$ cat src/rtl/instruction_fetch_if.sv
// Fetch-stage bus: instruction-memory port, redirect input and the IF/ID handshake towards decode.
// The fetch stage connects to the master modport, and memory/decode connect to the slave modport.
interface instruction_fetch_if;
  logic [31:0] imem_addr;
  logic [31:0] imem_instr;
  logic        redirect_valid;
  logic [31:0] redirect_pc;
  logic        if_valid;
  logic        if_ready;
  logic [31:0] if_pc;
  logic [31:0] if_pc_plus4;
  logic [31:0] if_instr;
  logic        fetch_fault;
  logic [31:0] fetch_count;

  modport master (
    output imem_addr, if_valid, if_pc, if_pc_plus4, if_instr, fetch_fault, fetch_count,
    input  imem_instr, redirect_valid, redirect_pc, if_ready
  );

  modport slave (
    input  imem_addr, if_valid, if_pc, if_pc_plus4, if_instr, fetch_fault, fetch_count,
    output imem_instr, redirect_valid, redirect_pc, if_ready
  );
endinterface

$ cat src/rtl/instruction_fetch.sv
// RISC-V fetch stage: owns the PC, reads the combinational instruction memory and fills the IF/ID slot.
// Optional macro FETCH_FAULT_EN enables misaligned/out-of-range fault slots and the halted state.
module instruction_fetch #(
  parameter logic [31:0] RESET_PC   = 32'h0000_0000,
  parameter int          IMEM_WORDS = 256
) (
  input  logic                clk,
  input  logic                rst_n,
  instruction_fetch_if.master bus
);
  localparam logic [31:0] NOP = 32'h0000_0013;

  logic [31:0] r_pc, r_if_pc, r_if_instr, r_fetch_count;
  logic        r_if_valid;
  logic [31:0] w_pc_next, w_if_pc_next, w_if_instr_next, w_fetch_count_next;
  logic        w_if_valid_next, w_advance, w_accept;

`ifdef FETCH_FAULT_EN
  localparam logic [31:0] IMEM_BYTES = 32'(IMEM_WORDS * 4);
  logic r_fault, r_halted, w_fault_next, w_halted_next, w_fault;
  assign w_fault = (r_pc[1:0] != 2'b00) || (r_pc >= IMEM_BYTES);
`endif

  assign w_advance = !r_if_valid || bus.if_ready;
  assign w_accept  = r_if_valid && bus.if_ready;

  // NOTE: every next-state signal gets a default first, so no path can leave one unassigned and infer a latch.
  always_comb begin
    w_pc_next          = r_pc;
    w_if_valid_next    = r_if_valid;
    w_if_pc_next       = r_if_pc;
    w_if_instr_next    = r_if_instr;
    w_fetch_count_next = r_fetch_count + 32'(w_accept);
`ifdef FETCH_FAULT_EN
    w_fault_next       = r_fault;
    w_halted_next      = r_halted;
    if (bus.redirect_valid) begin
      w_pc_next       = bus.redirect_pc;
      w_if_valid_next = 1'b0;
      w_fault_next    = 1'b0;
      w_halted_next   = 1'b0;
    end else if (r_halted) begin
      if (w_accept) w_if_valid_next = 1'b0;
    end else if (w_advance) begin
      w_if_valid_next = 1'b1;
      w_if_pc_next    = r_pc;
      if (w_fault) begin
        // The PC stays on the faulting address so the handler can see where fetch stopped.
        w_if_instr_next = NOP;
        w_fault_next    = 1'b1;
        w_halted_next   = 1'b1;
      end else begin
        w_if_instr_next = bus.imem_instr;
        w_fault_next    = 1'b0;
        w_pc_next       = r_pc + 32'd4;
      end
    end
`else
    if (bus.redirect_valid) begin
      w_pc_next       = bus.redirect_pc & ~32'd3;
      w_if_valid_next = 1'b0;
    end else if (w_advance) begin
      w_if_valid_next = 1'b1;
      w_if_pc_next    = r_pc;
      w_if_instr_next = bus.imem_instr;
      w_pc_next       = r_pc + 32'd4;
    end
`endif
  end

  // NOTE: state registers use non-blocking assignments so every register samples pre-edge values.
  always_ff @(posedge clk or negedge rst_n) begin
    if (!rst_n) begin
      r_pc          <= RESET_PC;
      r_if_valid    <= 1'b0;
      r_if_pc       <= 32'h0;
      r_if_instr    <= NOP;
      r_fetch_count <= 32'h0;
    end else begin
      r_pc          <= w_pc_next;
      r_if_valid    <= w_if_valid_next;
      r_if_pc       <= w_if_pc_next;
      r_if_instr    <= w_if_instr_next;
      r_fetch_count <= w_fetch_count_next;
    end
  end

`ifdef FETCH_FAULT_EN
  always_ff @(posedge clk or negedge rst_n) begin
    if (!rst_n) begin
      r_fault  <= 1'b0;
      r_halted <= 1'b0;
    end else begin
      r_fault  <= w_fault_next;
      r_halted <= w_halted_next;
    end
  end
  assign bus.fetch_fault = r_fault;
`else
  assign bus.fetch_fault = 1'b0;
`endif

  assign bus.imem_addr   = r_pc;
  assign bus.if_valid    = r_if_valid;
  assign bus.if_pc       = r_if_pc;
  assign bus.if_pc_plus4 = r_if_pc + 32'd4;
  assign bus.if_instr    = r_if_instr;
  assign bus.fetch_count = r_fetch_count;
endmodule
$ cat src/flat_wrapper.sv
// flat-port wrapper written by rule: the top's interface ports become plain ports
module instruction_fetch_flat 
#(
  parameter logic [31:0] RESET_PC   = 32'h0000_0000,
  parameter int          IMEM_WORDS = 256
)
  (clk, rst_n, bus_imem_addr, bus_if_valid, bus_if_pc, bus_if_pc_plus4, bus_if_instr, bus_fetch_fault, bus_fetch_count, bus_imem_instr, bus_redirect_valid, bus_redirect_pc, bus_if_ready);
  instruction_fetch_if bus_i ();
  input  logic clk;
  input  logic rst_n;
  output wire logic [$bits(bus_i.imem_addr)-1:0] bus_imem_addr;
  output wire logic [$bits(bus_i.if_valid)-1:0] bus_if_valid;
  output wire logic [$bits(bus_i.if_pc)-1:0] bus_if_pc;
  output wire logic [$bits(bus_i.if_pc_plus4)-1:0] bus_if_pc_plus4;
  output wire logic [$bits(bus_i.if_instr)-1:0] bus_if_instr;
  output wire logic [$bits(bus_i.fetch_fault)-1:0] bus_fetch_fault;
  output wire logic [$bits(bus_i.fetch_count)-1:0] bus_fetch_count;
  input wire logic [$bits(bus_i.imem_instr)-1:0] bus_imem_instr;
  input wire logic [$bits(bus_i.redirect_valid)-1:0] bus_redirect_valid;
  input wire logic [$bits(bus_i.redirect_pc)-1:0] bus_redirect_pc;
  input wire logic [$bits(bus_i.if_ready)-1:0] bus_if_ready;
  assign bus_imem_addr = bus_i.imem_addr;
  assign bus_if_valid = bus_i.if_valid;
  assign bus_if_pc = bus_i.if_pc;
  assign bus_if_pc_plus4 = bus_i.if_pc_plus4;
  assign bus_if_instr = bus_i.if_instr;
  assign bus_fetch_fault = bus_i.fetch_fault;
  assign bus_fetch_count = bus_i.fetch_count;
  assign bus_i.imem_instr = bus_imem_instr;
  assign bus_i.redirect_valid = bus_redirect_valid;
  assign bus_i.redirect_pc = bus_redirect_pc;
  assign bus_i.if_ready = bus_if_ready;
  instruction_fetch #(.RESET_PC(RESET_PC), .IMEM_WORDS(IMEM_WORDS)) u_core (.clk(clk), .rst_n(rst_n), .bus(bus_i));
endmodule
$ cat config.mk
export PLATFORM = ihp-sg13g2
export DESIGN_NAME = instruction_fetch_flat
export DESIGN_NICKNAME = d
export VERILOG_FILES = /design/src/rtl/instruction_fetch_if.sv /design/src/rtl/instruction_fetch.sv /design/src/flat_wrapper.sv
export SDC_FILE = /design/constraint.sdc
export NUM_CORES = 1
export LEC_CHECK = 0
export BUFFER_PORTS_ARGS = -buffer_cell sg13g2_buf_2
export CAP_MARGIN = 0
export CORE_ASPECT_RATIO = 0.6
export CORE_MARGIN = 25
export CORE_UTILIZATION = 55
export CTS_CLUSTER_DIAMETER = 40
export DETAILED_ROUTE_END_ITERATION = 12
export HOLD_SLACK_MARGIN = 0.03
export MAX_ROUTING_LAYER = Metal4
export PLACE_DENSITY = 0.87
export SLEW_MARGIN = 20
export SYNTH_ARGS = -nofsm -noshare
export SYNTH_HDL_FRONTEND = slang
export SYNTH_SLANG_ARGS = --single-unit
$ cat constraint.sdc
create_clock -name clk -period 3.9 [get_ports clk]
set_input_delay 1.17 -clock clk [delete_from_list [all_inputs] [get_ports clk]]
set_output_delay 1.17 -clock clk [all_outputs]
set_load 0.01 [all_outputs]
$ cat ihp-sg13g2_excerpts/config.mk
# From ihp-sg13g2/config.mk (excerpt)
# The design's config.mk overrides what is set with ?=.
export DONT_USE_CELLS += \
sg13g2_lgcp_1 \
sg13g2_sighold \
sg13g2_slgcp_1 \
sg13g2_dfrbp_2
export IO_PLACER_V ?= Metal2
export IO_PLACER_H ?= Metal3
export MIN_ROUTING_LAYER    ?= Metal2
export MAX_ROUTING_LAYER    ?= Metal5
$ cat ihp-sg13g2_excerpts/tech.lef
# From ihp-sg13g2/lef/sg13g2_tech.lef (excerpt)
LAYER Metal1
  TYPE ROUTING ;
  DIRECTION HORIZONTAL ;
  PITCH 0.42 ;
  WIDTH 0.16 ;
END Metal1
LAYER Metal2
  TYPE ROUTING ;
  DIRECTION VERTICAL ;
  PITCH 0.48 ;
  WIDTH 0.20 ;
END Metal2
LAYER Metal3
  TYPE ROUTING ;
  DIRECTION HORIZONTAL ;
  PITCH 0.42 ;
  WIDTH 0.20 ;
END Metal3
LAYER Metal4
  TYPE ROUTING ;
  DIRECTION VERTICAL ;
  PITCH 0.48 ;
  WIDTH 0.20 ;
END Metal4
LAYER Metal5
  TYPE ROUTING ;
  DIRECTION HORIZONTAL ;
  PITCH 0.42 ;
  WIDTH 0.20 ;
END Metal5
# From ihp-sg13g2/lef/sg13g2_stdcell.lef (excerpt)
SITE CoreSite
  CLASS CORE ;
  SIZE 0.48 BY 3.78 ;
END CoreSite
$ cat ihp-sg13g2_excerpts/setRC.tcl
# From ihp-sg13g2/setRC.tcl (excerpt)
# kohm/um and pF/um, for estimates until the routed wires are extracted.
set_layer_rc -layer Metal2 -resistance 2.53519E-03 -capacitance 1.69121E-04
set_layer_rc -layer Metal3 -resistance 1.54329E-03 -capacitance 1.82832E-04
set_layer_rc -layer Metal4 -resistance 6.31424E-04 -capacitance 1.66454E-04
set_layer_rc -layer Metal5 -resistance 6.84051E-04 -capacitance 8.57431E-05
set_wire_rc -signal -resistance 2.07259E-03 -capacitance 1.73072E-04
set_wire_rc -clock -resistance 2.48603E-03 -capacitance 1.44812E-04
$ cat ihp-sg13g2_excerpts/cells.lib
/* Parts of the Liberty data used for synthesis and timing (excerpt, values as in the source).
   Cells: for some kinds of gate, the type with the most total area after synthesis (run 1). It also
   covers part of the worst setup path after layout (run 1). Delay tables are given for some arcs of
   that path. Where several tables fit an arc's edges, the slowest sets its delay; tables that set
   no delay on this path are left out. Other cells, attributes and tables are omitted. */
/* ihp-sg13g2/lib/sg13g2_stdcell_typ_1p20V_25C.lib */
library (sg13g2_stdcell_typ_1p20V_25C) {
  delay_model : table_lookup;
  capacitive_load_unit (1,pf);
  leakage_power_unit : "1pW";
  time_unit : "1ns";
  voltage_unit : "1V";
  input_threshold_pct_fall : 50;
  input_threshold_pct_rise : 50;
  nom_temperature : 25;
  nom_voltage : 1.2;
  output_threshold_pct_fall : 50;
  output_threshold_pct_rise : 50;
  slew_lower_threshold_pct_fall : 20;
  slew_lower_threshold_pct_rise : 20;
  slew_upper_threshold_pct_fall : 80;
  slew_upper_threshold_pct_rise : 80;
  operating_conditions (sg13g2_stdcell_typ_1p20V_25C) {
    process : 1;
    temperature : 25;
    voltage : 1.2;
  }
  lu_table_template (TIMING_DELAY_7x7ds1) {
    variable_1 : input_net_transition;
    variable_2 : total_output_net_capacitance;
  }
  cell (sg13g2_dfrbpq_1) {
    area : 48.9888;
    cell_leakage_power : 510.516;
    pin (Q) {
      direction : "output";
      function : "IQ";
    }
    pin (CLK) {
      direction : "input";
      capacitance : 0.00276968;
    }
    pin (D) {
      direction : "input";
      capacitance : 0.00141962;
    }
    pin (RESET_B) {
      direction : "input";
      capacitance : 0.00508666;
    }
    ff (IQ,IQN) {
      clear : "RESET_B'";
      clocked_on : "CLK";
      next_state : "D";
    }
  }
  cell (sg13g2_mux2_1) {
    area : 18.144;
    cell_leakage_power : 246.339;
    pin (X) {
      direction : "output";
      function : "(!S*A0)+(S*A1)";
    }
    pin (A0) {
      direction : "input";
      capacitance : 0.00278055;
    }
    pin (A1) {
      direction : "input";
      capacitance : 0.00288461;
    }
    pin (S) {
      direction : "input";
      capacitance : 0.00505031;
    }
  }
  cell (sg13g2_nand2_1) {
    area : 7.2576;
    cell_leakage_power : 81.2456;
    pin (Y) {
      direction : "output";
      function : "!(A*B)";
    }
    pin (A) {
      direction : "input";
      capacitance : 0.00288593;
    }
    pin (B) {
      direction : "input";
      capacitance : 0.00297812;
    }
  }
  cell (sg13g2_nand4_1) {
    area : 10.8864;
    pin (Y) {
      direction : "output";
      function : "!(A*B*C*D)";
      timing () {
        related_pin : "B";
        timing_sense : negative_unate;
        timing_type : combinational;
        cell_fall (TIMING_DELAY_7x7ds1) {
          index_1 ("0.0186, 0.0966, 0.174, 0.3294, 0.6408, 1.263, 2.5074");
          index_2 ("0.001, 0.0234, 0.039, 0.0648, 0.108, 0.18, 0.3");
          values ( \
            "0.0712232, 0.249198, 0.371532, 0.573904, 0.912287, 1.4768, 2.41725", \
            "0.0971045, 0.281225, 0.404159, 0.607289, 0.945852, 1.51009, 2.45048", \
            "0.115536, 0.311595, 0.435433, 0.638403, 0.97753, 1.54208, 2.48256", \
            "0.142168, 0.366828, 0.495835, 0.701153, 1.0408, 1.60588, 2.54714", \
            "0.179651, 0.458491, 0.602686, 0.821321, 1.16821, 1.73442, 2.67545", \
            "0.235331, 0.597597, 0.774187, 1.02576, 1.4034, 1.98936, 2.93715", \
            "0.322433, 0.80121, 1.02814, 1.34115, 1.78887, 2.44142, 3.4374" \
          );
        }
      }
    }
    pin (A) {
      direction : "input";
      capacitance : 0.00287103;
    }
    pin (B) {
      direction : "input";
      capacitance : 0.00301034;
    }
    pin (C) {
      direction : "input";
      capacitance : 0.00302907;
    }
    pin (D) {
      direction : "input";
      capacitance : 0.00299934;
    }
  }
  cell (sg13g2_nor3_2) {
    area : 16.3296;
    pin (Y) {
      direction : "output";
      function : "!(A+B+C)";
      timing () {
        related_pin : "C";
        timing_sense : negative_unate;
        timing_type : combinational;
        cell_rise (TIMING_DELAY_7x7ds1) {
          index_1 ("0.0186, 0.0966, 0.174, 0.3294, 0.6408, 1.263, 2.5074");
          index_2 ("0.001, 0.0468, 0.078, 0.1296, 0.216, 0.36, 0.6");
          values ( \
            "0.0462979, 0.253526, 0.390759, 0.617562, 0.997037, 1.62928, 2.68308", \
            "0.0695274, 0.282839, 0.420789, 0.648393, 1.02916, 1.66096, 2.71514", \
            "0.0837911, 0.313448, 0.451341, 0.678827, 1.05892, 1.69223, 2.74592", \
            "0.103388, 0.372808, 0.514885, 0.74282, 1.1224, 1.75539, 2.80949", \
            "0.131708, 0.469908, 0.631673, 0.872589, 1.25616, 1.88833, 2.94145", \
            "0.171893, 0.606864, 0.806901, 1.08925, 1.50625, 2.1514, 3.20189", \
            "0.229713, 0.794729, 1.05377, 1.40776, 1.91268, 2.63493, 3.73142" \
          );
        }
      }
    }
    pin (A) {
      direction : "input";
      capacitance : 0.00575969;
    }
    pin (B) {
      direction : "input";
      capacitance : 0.0057518;
    }
    pin (C) {
      direction : "input";
      capacitance : 0.00557185;
    }
  }
  cell (sg13g2_xnor2_1) {
    area : 14.5152;
    cell_leakage_power : 194.767;
    pin (Y) {
      direction : "output";
      function : "!(A^B)";
    }
    pin (A) {
      direction : "input";
      capacitance : 0.00562179;
    }
    pin (B) {
      direction : "input";
      capacitance : 0.00508831;
    }
  }
  cell (sg13g2_xor2_1) {
    area : 14.5152;
    pin (X) {
      direction : "output";
      function : "(A^B)";
      timing () {
        related_pin : "B";
        timing_sense : positive_unate;
        timing_type : combinational;
        when : "!A";
        cell_rise (TIMING_DELAY_7x7ds1) {
          index_1 ("0.0186, 0.0966, 0.174, 0.3294, 0.6408, 1.263, 2.5074");
          index_2 ("0.001, 0.0234, 0.039, 0.0648, 0.108, 0.18, 0.3");
          values ( \
            "0.0748588, 0.203347, 0.292217, 0.440351, 0.688996, 1.10486, 1.79748", \
            "0.106176, 0.236836, 0.326459, 0.474968, 0.723575, 1.1395, 1.83238", \
            "0.127468, 0.258204, 0.347816, 0.496313, 0.745252, 1.16054, 1.85355", \
            "0.158904, 0.289961, 0.379787, 0.528071, 0.776976, 1.1926, 1.8856", \
            "0.203132, 0.33678, 0.426962, 0.574869, 0.823816, 1.23898, 1.93141", \
            "0.26273, 0.40308, 0.493507, 0.641577, 0.890709, 1.30495, 1.99694", \
            "0.338786, 0.497061, 0.586137, 0.734581, 0.983348, 1.39776, 2.08997" \
          );
        }
      }
    }
    pin (A) {
      direction : "input";
      capacitance : 0.00574527;
    }
    pin (B) {
      direction : "input";
      capacitance : 0.00513561;
    }
  }
}
Word level (Yosys, flattened, before mapping)
Cells that the tools add are included.
W data, S select, Z words.
{"block": "totals", "regBits": 129, "in_bits": 68, "output_inout_bits": 162, "word_cells": 18}
{"block": "classes", "addsub": 3, "mux": 4, "reduce_logical": 5, "n_bitwise": 1}
{"op": "$add A32 B3 Y32 const B", "count": 2}
{"op": "$mux W32", "count": 2}
{"op": "$add A32 B1 Y32", "count": 1}
{"op": "$mux W1", "count": 2}
{"op": "$reduce_and A2 Y1", "count": 1}
{"op": "$reduce_bool A2 Y1", "count": 1}
{"op": "$logic_and A1 B1 Y1", "count": 1}
{"op": "$logic_not A1 Y1", "count": 1}
{"op": "$logic_or A1 B1 Y1", "count": 1}
{"op": "$not A1 Y1", "count": 1}

Depth between registers and ports, before layout
Gate-level depths: netlist (run 1).
{"block": "logic_depth", "word_depth": 4, "depth_mapped": 7, "mapped_depth_nobuf": 5}

Least setup slack after synthesis (run 1)
No wires, ideal clock.
{"block": "synth_path", "kind": "register -> output", "startpoint": "reg u_core.r_if_pc[3] (netlist: u_core.bus.if_pc[3])", "endpoint": "out bus_if_pc_plus4[25]", "n_path_buf": 2, "stages_incl_launch_ff": 8, "setup_slack_ns": 1.495, "arrival_time_ns": 1.235, "required_ns": 2.730, "cell_sequence": "dfrbpq_1 > nand4_1 > buf_4 > nor4_2 > nand4_1 > buf_4 > nor4_2 > xor2_1"}
{"block": "synth_via", "elab_chain_len": 1}
{"element": "from (decl)", "line": "instruction_fetch.sv:13", "text": "logic [31:0] r_pc, r_if_pc, r_if_instr, r_fetch_count;"}
{"element": "from (signal assigned)", "line": "instruction_fetch.sv:82", "text": "r_if_pc <= w_if_pc_next;"}
{"element": "$add A32 B3 Y32", "line": "instruction_fetch.sv:106", "text": "assign bus.if_pc_plus4 = r_if_pc + 32'd4;"}
{"element": "to (decl)", "line": "flat_wrapper.sv:14", "text": "output wire logic [$bits(bus_i.if_pc_plus4)-1:0] bus_if_pc_plus4;"}
Every way passes these cells.

Worst setup path after layout (run 1)
{"block": "layout_path", "startpoint": "reg u_core.r_if_pc[3] (netlist: u_core.bus.if_pc[3])", "endpoint": "out bus_if_pc_plus4[23]"}
Same word-level chain as after synthesis.

Use of the excerpt's cells after synthesis (run 1)
{"cell": "dfrbpq_1", "count": 125, "total_area_um2": 6123.6}
{"cell": "mux2_1", "count": 52, "total_area_um2": 943.5}
{"cell": "xnor2_1", "count": 59, "total_area_um2": 856.4}
{"cell": "nand2_1", "count": 68, "total_area_um2": 493.5}
{"cell": "xor2_1", "count": 32, "total_area_um2": 464.5}
{"cell": "nand4_1", "count": 16, "total_area_um2": 174.2}
{"cell": "nor3_2", "count": 9, "total_area_um2": 147.0}
{"cell": "other types (19)", "count": 200, "total_area_um2": 1794.4}
{"cell": "total", "count": 561, "total_area_um2": 10997.1}

Worst setup path after layout (run 1), arc by arc
Loads are pin plus wire capacitance. Wire resistance can move a delay away from a plain table lookup.
{"block": "layout_launch", "kind": "register -> output", "launch_clock_arrival_ns": 0.3566}
{"cell": "dfrbpq_1", "arc": "CLK to Q", "edges": "rise to rise", "wire_delay_in_ns": 0.0000, "input_slew_ns": 0.0224, "load_cap_pF": 0.0281, "arc_delay_ns": 0.2363}
{"cell": "nand4_1", "arc": "B to Y", "edges": "rise to fall", "wire_delay_in_ns": 0.0003, "input_slew_ns": 0.1198, "load_cap_pF": 0.0286, "arc_delay_ns": 0.3312}
{"cell": "nor4_2", "arc": "A to Y", "edges": "fall to rise", "wire_delay_in_ns": 0.0005, "input_slew_ns": 0.3356, "load_cap_pF": 0.0246, "arc_delay_ns": 0.3260}
{"cell": "nand4_1", "arc": "D to Y", "edges": "rise to fall", "wire_delay_in_ns": 0.0006, "input_slew_ns": 0.2672, "load_cap_pF": 0.0496, "arc_delay_ns": 0.5455}
{"cell": "buf_1", "arc": "A to X", "edges": "fall to fall", "wire_delay_in_ns": 0.0025, "input_slew_ns": 0.5592, "load_cap_pF": 0.0203, "arc_delay_ns": 0.2168}
{"cell": "nor3_2", "arc": "C to Y", "edges": "fall to rise", "wire_delay_in_ns": 0.0001, "input_slew_ns": 0.0821, "load_cap_pF": 0.0091, "arc_delay_ns": 0.1026}
{"cell": "xor2_1", "arc": "B to X", "edges": "rise to rise", "wire_delay_in_ns": 0.0001, "input_slew_ns": 0.1069, "load_cap_pF": 0.0078, "arc_delay_ns": 0.1490}
{"cell": "buf_2", "arc": "A to X", "edges": "rise to rise", "wire_delay_in_ns": 0.0001, "input_slew_ns": 0.0962, "load_cap_pF": 0.0152, "arc_delay_ns": 0.1153}
{"block": "layout_capture", "arrival_time_ns": 2.3836, "required_ns": 2.7300, "setup_slack_ns": 0.3464}

==> results of run 1 <==
## synth_stat cells, drive strengths merged
library cell / count
or2: 2
nand2b: 1
nand2: 68
buf: 38
nand4: 16
and4: 8
dfrbpq: 125
nor2b: 1
xnor2: 59
nand3: 23
tielo: 1
and2: 5
and3: 4
a21oi: 3
nor2: 19
mux2: 52
nor4: 21
o21ai: 37
inv: 26
xor2: 32
nor3: 20
## flip-flops by register name (all words and copies together) (netlist names)
| name | count |
|---|---|
| u_core.bus.fetch_count | 32 |
| u_core.bus.if_pc | 30 |
| u_core.bus.if_instr | 32 |
| u_core.bus.if_valid | 1 |
| u_core.bus.imem_addr | 30 |
## logic make-up (layout without fill, tap and decap cells)
kind of cell,count (synthesis),after routing,synth area share [%]
flops,125,125,55.7
simple gates,188,188,16.2
other cells,1,7,0.0660
xor+xnor,91,91,12.0
buf+inv,64,347,4.16
mux,52,52,8.58
compound gates,40,40,3.30
## power groups by stage
stage,logic (mW),clock network [mW],registers [mW]
finish,0.452,1.70,2.02
global route,0.488,1.78,2.03
CTS,0.456,1.70,2.02
detailed placement,0.452,0,2.02
global placement,0.440,0,2.01
floorplan,0.177,0,2.03
## stage by stage
| stage | setup WS (ns) | cells | total power, mW |
|---|---|---|---|
| 2_1_floorplan | 1.50 | 567 | 2.20 |
| 3_3_place_gp | 0.763 | 798 | 2.46 |
| 3_5_place_dp | 0.747 | 798 | 2.48 |
| 4_1_cts | 0.329 | 850 | 4.18 |
| 5_1_grt | 0.0792 | 850 | 4.30 |
| 6_report | 0.346 | 850 | 4.17 |
## worst max-delay path, cell delays in order, from the launching register on
cell and delay (ns):
dfrbpq_1 0.24, nand4_1 0.33, nor4_2 0.33, nand4_1 0.55
buf_1 0.22, nor3_2 0.10, xor2_1 0.15, buf_2 0.12
## final cells by class
cell class | count | area, µm²
clock buffers | 49 | 1500
clock inverters | 3 | 16.3
fillers | 783 | 4650
inverters | 26 | 142
multi-input cells | 371 | 4410
flip-flops and latches | 125 | 6120
tie cells | 7 | 50.8
repair buffers | 269 | 2360
## layout by cell type (no fill, tap or decap), types with 5 or more instances in the layout
cell and n:
buf_2 221, dfrbpq_1 125, nand2_1 68, xnor2_1 59, mux2_1 52, buf_1 47
o21ai_1 37, buf_8 33, xor2_1 32, inv_1 29, nand3_1 23, nor2_1 19
nor4_1 17, nand4_1 16, buf_16 16, nor3_1 11, nor3_2 9, and4_1 8
tielo 7, and2_1 5
## how the worst min path moves through the flow
stage / from / to / depth (start not counted)
5_1_grt: u_core.bus.fetch_count[25] / u_core.bus.fetch_count[25] / 1
3_3_place_gp: u_core.bus.fetch_count[31] / u_core.bus.fetch_count[31] / 1
4_1_cts: u_core.bus.fetch_count[31] / u_core.bus.fetch_count[31] / 1
3_5_place_dp: u_core.bus.fetch_count[31] / u_core.bus.fetch_count[31] / 1
2_1_floorplan: u_core.bus.if_instr[0] / u_core.bus.if_instr[0] / 2
6_report: u_core.bus.fetch_count[22] / u_core.bus.fetch_count[22] / 1
## metal layers
metal	wire, µm	track usage [%]
Metal3	12300	15.7
Metal2	14900	24.5
Metal5	0	-
Metal4	562	0
==> results.ini, run 1 <==
[hold_path]
holdCritPathClass=reg2reg

[floorplan]
nWellTaps=0
core_um2=19300
die_w_um=233
ios=230
fp-row-count=28
start_util_pct=57.1
die_area_um2=37100
die_h_um=160

[cts]
ctsHoldBuffers=0
htree_levels=5
cts_made_buffers=49
tritoncts=done
post-cts-setup-buffers=0
clk_latency_ns=0.36
root_buffer=buf_8
ctsResizeCount=0
path_clk_slew_ns=0.02
clkSinkCount=125
clock_path_buffers=3

[status]
status=finished, violations left
violations=max-fanout violations

[power_and_ir_drop]
internal_power_mw=3.35
seqPwrFrac_pct=48.4
p_leak_nw=413
switching_share_pct=19.7
clockPowerShare_pct=40.8
p_switching_mw=0.820
power_frac_comb_pct=10.8
cellPowerDensity_nw_per_um2=285
ir_drop_v=0.00451

[logic_synthesis]
synth_cells=561
synth_area_leaders=dfrbpq_1 (56%), mux2_1 (8.6%), xnor2_1 (7.8%)
yosysSeqAreaShare_pct=55.7
synth_top_area_share_pct=55.7
ys_seq_elements=125
ys_types=26
synth_area_leader_cell=dfrbpq_1
synth_area_per_cell_um2=19.6
synth-warning-count=1
synth_area_um2=11000

[cells_and_area]
nNetsFinal=917
area_growth_pct=32.8
post-route-util_pct=75.9
antenna_cells=0
fin_area_um2=14600
drive_above_1_share_pct=33.4

[placement]
post-dp-hpwl_um=22100
gp_congestion=0.733
post_dp_cell_area_um2=13100
port_buffers=220

[timing]
final.setup.tns_ns=0
rsz0062_at_grt=false
maxSlewViolCount=0
clock.fmax_mhz=281
skew_ns=0.00684
worst_pin_slew_ns=0.559
drv_fanout=1
slew_headroom_pct=77.7
finalCritPeriodShare_pct=91.1
holdWs_ns=0.284
hold_violations=0
layout_min_cycle_time_ns=3.55
setup_viol=0

[detailed_routing]
wl_um=27800
vias_per_cell=5.91
wl_per_cell_um=32.7
drc=0
drt_iter0_markers=346
vias=5026
dr.pass1.iters=4
postRouteAntennaNets=0

[worst_setup_path]
r2r_end=u_core.bus.fetch_count[24]
crit_path_start=u_core.bus.if_pc[3]
r2r_cells=5
path_max_fanout=6
r2r_start=u_core.bus.if_valid
crit_required_ns=2.73
cp-start-kind=flop
cp-end-kind=primary output
r2r_slack_ns=1.88
crit_arrival_ns=2.38
crit_type=reg2out
timing.critical_path.to=bus_if_pc_plus4[23]

[global_routing]
grt_use_total_pct=13.6
antenna_found_initial=0
first_global_vias=5374
grt_start_max_net_pins=17
grt_pass1_wl_um=41800
overflow=0

[run]
cap_violations=0

Note: power is estimated with default switching activity, not from simulation.
==> run 2, diff against run 1 <==
--- a/config.mk
+++ b/config.mk
@@ -8,12 +8,15 @@
 export BUFFER_PORTS_ARGS = -buffer_cell sg13g2_buf_2
 export CAP_MARGIN = 0
+export CELL_PAD_IN_SITES_DETAIL_PLACEMENT = 0
+export CELL_PAD_IN_SITES_GLOBAL_PLACEMENT = 1
 export CORE_ASPECT_RATIO = 0.6
 export CORE_MARGIN = 25
-export CORE_UTILIZATION = 55
+export CORE_UTILIZATION = 44
 export CTS_CLUSTER_DIAMETER = 40
 export DETAILED_ROUTE_END_ITERATION = 12
 export HOLD_SLACK_MARGIN = 0.03
 export MAX_ROUTING_LAYER = Metal4
-export PLACE_DENSITY = 0.87
+export PLACE_DENSITY_LB_ADDON = 0.1
+export SKIP_LAST_GASP = 1
 export SLEW_MARGIN = 20
 export SYNTH_ARGS = -nofsm -noshare
==> constraint.sdc (replaced) <==
create_clock -name clk -period 3.9 [get_ports clk]
set_input_delay 1.17 -clock clk [delete_from_list [all_inputs] [get_ports clk]]
set_output_delay 1.17 -clock clk [all_outputs]
set_load 0.05 [all_outputs]
==> run 2 against run 1 <==
Against the previous run:
- the flow still finishes with violations (max-fanout violations)
- clock skew fell by 0.0029 ns
- combinational power is 65% higher
- maximum frequency grew 0.16%
- setup slack improved by 0.0058 ns
- utilization is 17 points lower
- global-route usage shrank 2.5 points
- critical path type unchanged
- register-to-register slack better by 0.14 ns
- flip-flop and latch count unchanged
- sequential share of layout area barely moved
- critical endpoint is now bus_if_pc_plus4[28]
- first-iteration DRC count decreased by 38%
- clock power is essentially flat
==> results.ini, run 2 (synthesized netlist as in run 1, its figures left out) <==
[status]
status=finished, violations left
violations=max-fanout violations

[cells_and_area]
multi_input_area_um2=4410
nNetsFinal=916
drive_above_1_share_pct=33.2
regArea_um2=6120
most-common-layout-cells=buf_2 (220), dfrbpq_1 (125), nand2_1 (68)
antenna_cells=0
area_growth_pct=32.7
post-route-util_pct=59.3
final_common_cell=buf_2
fill_cells=1281

[worst_setup_path]
cp_cell_sequence=nand4_1, nor4_2, nand4_1, buf_1, nor4_2, xor2_1, buf_2
cp-end-kind=primary output
timing.critical_path.to=bus_if_pc_plus4[28]
crit_arrival_ns=2.38
crit_type=reg2out
path_max_fanout=6
r2r_slack_ns=2.02
cp-start-kind=flop
crit_path_start=u_core.bus.if_pc[2]
r2r_start=u_core.bus.if_valid
slowest_delay_ns=0.51
crit_required_ns=2.73
slowest_stage=nand4_1
r2r_end=u_core.bus.fetch_count[21]
r2r_cells=5

[run]
cap_violations=0

[cts]
clock_path_buffers=3
cts_made_buffers=49
ctsResizeCount=0
root_buffer=buf_8
clk_latency_ns=0.36
htree_levels=5
tritoncts=done
ctsHoldBuffers=0
post-cts-setup-buffers=0
path_clk_slew_ns=0.02
clkSinkCount=125

[detailed_routing]
vias=4708
dr.pass1.iters=4
drt_iter0_markers=214
drc=0
postRouteAntennaNets=0
wl_per_cell_um=31.3
vias_per_cell=5.55
wl_um=26600

[timing]
layout_min_cycle_time_ns=3.55
drv_fanout=1
rsz0062_at_grt=false
setup_viol=0
slew_headroom_pct=79.2
clock.fmax_mhz=282
skew_ns=0.00397
finalCritPeriodShare_pct=91.0
hold_violations=0
worst_pin_slew_ns=0.521
final.setup.tns_ns=0
maxSlewViolCount=0

[floorplan]
die_w_um=254
fp-row-count=32
nWellTaps=0
die_area_um2=43800
start_util_pct=44.7
die_h_um=172
ios=230
core_um2=24600

[global_routing]
grt_busiest_layer=Metal2
grt_use_metal4_pct=0
grt_start_max_net_pins=17
grtUsagemetal3_pct=12.5
overflow=0
first_global_vias=5209
grt_pass1_wl_um=39300
globalRoutemetal2Util_pct=20.3
grt_use_total_pct=11.1
antenna_found_initial=0

[power_and_ir_drop]
p_switching_mw=1.10
power_frac_comb_pct=16.8
ir_drop_v=0.00347
power_mw=4.45
cellPowerDensity_nw_per_um2=305
internal_power_mw=3.35
clockPowerShare_pct=38.1
p_leak_nw=736
seqPwrFrac_pct=45.2
switching_share_pct=24.7

[hold_path]
holdPathStages=1
holdCritPathClass=reg2reg

[placement]
port_buffers=220
gp_congestion=0.692
post-dp-hpwl_um=21700

## run 2: changes by cell type in the layout (fill, tap and decap cells not counted)
cell,before,now
buf_4,1,0
buf_2,221,220
buf_1,47,48
## run 2: layout make-up
cell class | count | share of cell area, %
flip-flops and latches | 125 | 42.0
multi-input cells | 371 | 30.2
repair buffers | 268 | 16.1
clock buffers | 49 | 10.3
inverters | 26 | 0.970
tie cells | 7 | 0.348
clock inverters | 3 | 0.112
## run 2: power groups by stage
stage	clock [mW]	combinational, mW	sequential, mW
after global placement	0	0.753	2.02
after global routing	1.79	0.787	2.03
after CTS	1.71	0.757	2.01
after detailed placement	0	0.755	2.02
final	1.70	0.746	2.01
after floorplan	0	0.267	2.24
## run 2: stage by stage
stage               instance area, µm²  setup WS, ns  std cells  hold slack (ns)
floorplan                        11000          1.10        567            0.281
global placement                 13100         0.758        797            0.271
detailed placement               13100         0.702        797            0.272
CTS                              14600         0.318        849            0.279
global route                     14600        0.0760        849            0.287
finish                           14600         0.352        849            0.280
## run 2: worst max-delay path: cells and delay by family (launching register included)
| kind | cells | cell delay, ns |
|---|---|---|
| XOR/XNOR | 1 | 0.13 |
| buffers and inverters | 2 | 0.41 |
| flip-flops | 1 | 0.24 |
| AND/OR/NAND/NOR | 4 | 1.23 |
## run 2: worst min-delay path by stage
stage	start	end	slack, ns
after global routing	u_core.bus.fetch_count[31]	u_core.bus.fetch_count[31]	0.29
after CTS	u_core.bus.fetch_count[31]	u_core.bus.fetch_count[31]	0.28
final	u_core.bus.fetch_count[31]	u_core.bus.fetch_count[31]	0.28
after global placement	u_core.bus.fetch_count[31]	u_core.bus.fetch_count[31]	0.27
after detailed placement	u_core.bus.fetch_count[31]	u_core.bus.fetch_count[31]	0.27
after floorplan	u_core.bus.if_instr[0]	u_core.bus.if_instr[0]	0.28
## run 2: per-layer routing
metal	up-vias	share of wire (%)	wire, µm
Metal3	21	42	11200
Metal1	2554	-	-
Metal5	-	0	0
Metal4	0	0.31	82
Metal2	2133	57	15200
==> run 3, diff against run 2 <==
- CELL_PAD_IN_SITES_DETAIL_PLACEMENT: 0 -> 1
- CELL_PAD_IN_SITES_GLOBAL_PLACEMENT: 1 -> 2
- CORE_UTILIZATION: 44 -> 36
==> run 3 against run 2 <==
Against the previous run:
- the run still ends with max-fanout violations unresolved
- final cell count grew 0.12%
- wire length up 10%
- via count is 3.1% higher
- first-iteration DRC count is 38% lower
- maximum frequency is 4.9% higher
- combinational power increased by 0.8%
- setup slack gained 0.16 ns
- utilization down 10 points
- clock power hardly changed
- critical endpoint is now bus_if_pc_plus4[25]
- highest routed layer unchanged
==> results.ini, run 3 (synthesized netlist as in run 1, its figures left out) <==
[worst_setup_path]
crit_path_start=u_core.bus.if_pc[3]
cp-start-kind=flop
crit_required_ns=2.73
crit_family=simple AND/OR/NAND/NOR gates
crit_buf_inv=2
r2r_slack_ns=2.00
cp-end-kind=primary output
cp_cell_sequence=nand4_1, nor4_2, nand4_1, buf_1, nor4_2, xor2_1, buf_2
slowest_stage=nand4_1
r2r_start=u_core.bus.if_valid
r2r_end=u_core.bus.fetch_count[25]
crit_arrival_ns=2.21
r2r_cells=5
path_max_fanout=7
crit_type=reg2out
slowest_delay_ns=0.32

[run]
cap_violations=0

[cts]
clkSinkCount=125
clock_path_buffers=3
tritoncts=done
ctsResizeCount=0
ctsHoldBuffers=0
clk_latency_ns=0.36
htree_levels=5
cts_made_buffers=49
path_clk_slew_ns=0.02
root_buffer=buf_8
post-cts-setup-buffers=0

[status]
violations=max-fanout violations
status=finished, violations left

[floorplan]
die_h_um=185
ios=230
die_w_um=276
nWellTaps=0
core_um2=29800
start_util_pct=36.9
die_area_um2=51100
fp-row-count=35

[detailed_routing]
wl_per_cell_um=34.4
drt_iter0_markers=132
metal2_length_um=16500
postRouteAntennaNets=0
vias_per_cell=5.71
dr.pass1.iters=4
vias=4853
dr_wl_metal4_um=47
wl_um=29200
drc=0
routed-wl-metal3_um=12700

[cells_and_area]
final_common_cell=buf_2
most-common-layout-cells=buf_2 (222), dfrbpq_1 (125), nand2_1 (68)
antenna_cells=0
nNetsFinal=917
stdcell_count=850
post-route-util_pct=49.0
drive_above_1_share_pct=33.4
area_growth_pct=32.8
fin_area_um2=14600

[timing]
slew_headroom_pct=76.7
skew_ns=0.00751
timing.final.ws_setup_ns=0.517
rsz0062_at_grt=false
drv_fanout=1
clock.fmax_mhz=296
layout_min_cycle_time_ns=3.38
worst_pin_slew_ns=0.585
holdWs_ns=0.282
setup_viol=0
finalCritPeriodShare_pct=86.7
hold_violations=0
final.setup.tns_ns=0
maxSlewViolCount=0

[power_and_ir_drop]
p_leak_nw=983
cellPowerDensity_nw_per_um2=306
ir_drop_v=0.00304
power_mw=4.47

[global_routing]
grt_use_total_pct=10.3
overflow=0
grt_pass1_wl_um=43000
grt_start_max_net_pins=17
first_global_vias=5432
antenna_found_initial=0

[placement]
gp_congestion=0.714
post_dp_cell_area_um2=13100
post-dp-hpwl_um=23900
port_buffers=220
dp_slack_ns=0.786
dp_cells=798

[hold_path]
holdCritPathClass=reg2reg
hold_start=u_core.bus.fetch_count[31]
hold-path-endpoint=u_core.bus.fetch_count[31]
holdPathStages=1

-- run 3: changes by cell type in the layout (fill, tap and decap cells not counted), sizes merged --
cell,change
buf,+1
-- run 3: where the power goes --
group | switching, mW | internal, mW
clock network | 0.484 | 1.22
registers | 0.109 | 1.91
logic | 0.523 | 0.230
total | 1.11 | 3.35
-- run 3: final cells by class --
type	instances	area, µm²
fillers	1938	15200
flip-flops and latches	125	6120
multi-input cells	371	4410
repair buffers	269	2360
clock buffers	49	1500
inverters	26	142
tie cells	7	50.8
clock inverters	3	16.3
-- run 3: layer usage --
layer,GRT usage (%),part of all wire (%),vias up
Metal5,-,0,-
Metal4,0,0.16,0
Metal3,11.9,43,10
Metal2,18.7,56,2272
Metal1,-,-,2571
-- run 3: worst max path at each step --
stage / end / cells past startpoint
finish: bus_if_pc_plus4[25] / 7
global route: bus_if_pc_plus4[25] / 7
CTS: bus_if_pc_plus4[25] / 7
detailed placement: bus_if_pc_plus4[25] / 7
global placement: bus_if_pc_plus4[25] / 7
floorplan: bus_if_pc_plus4[25] / 7
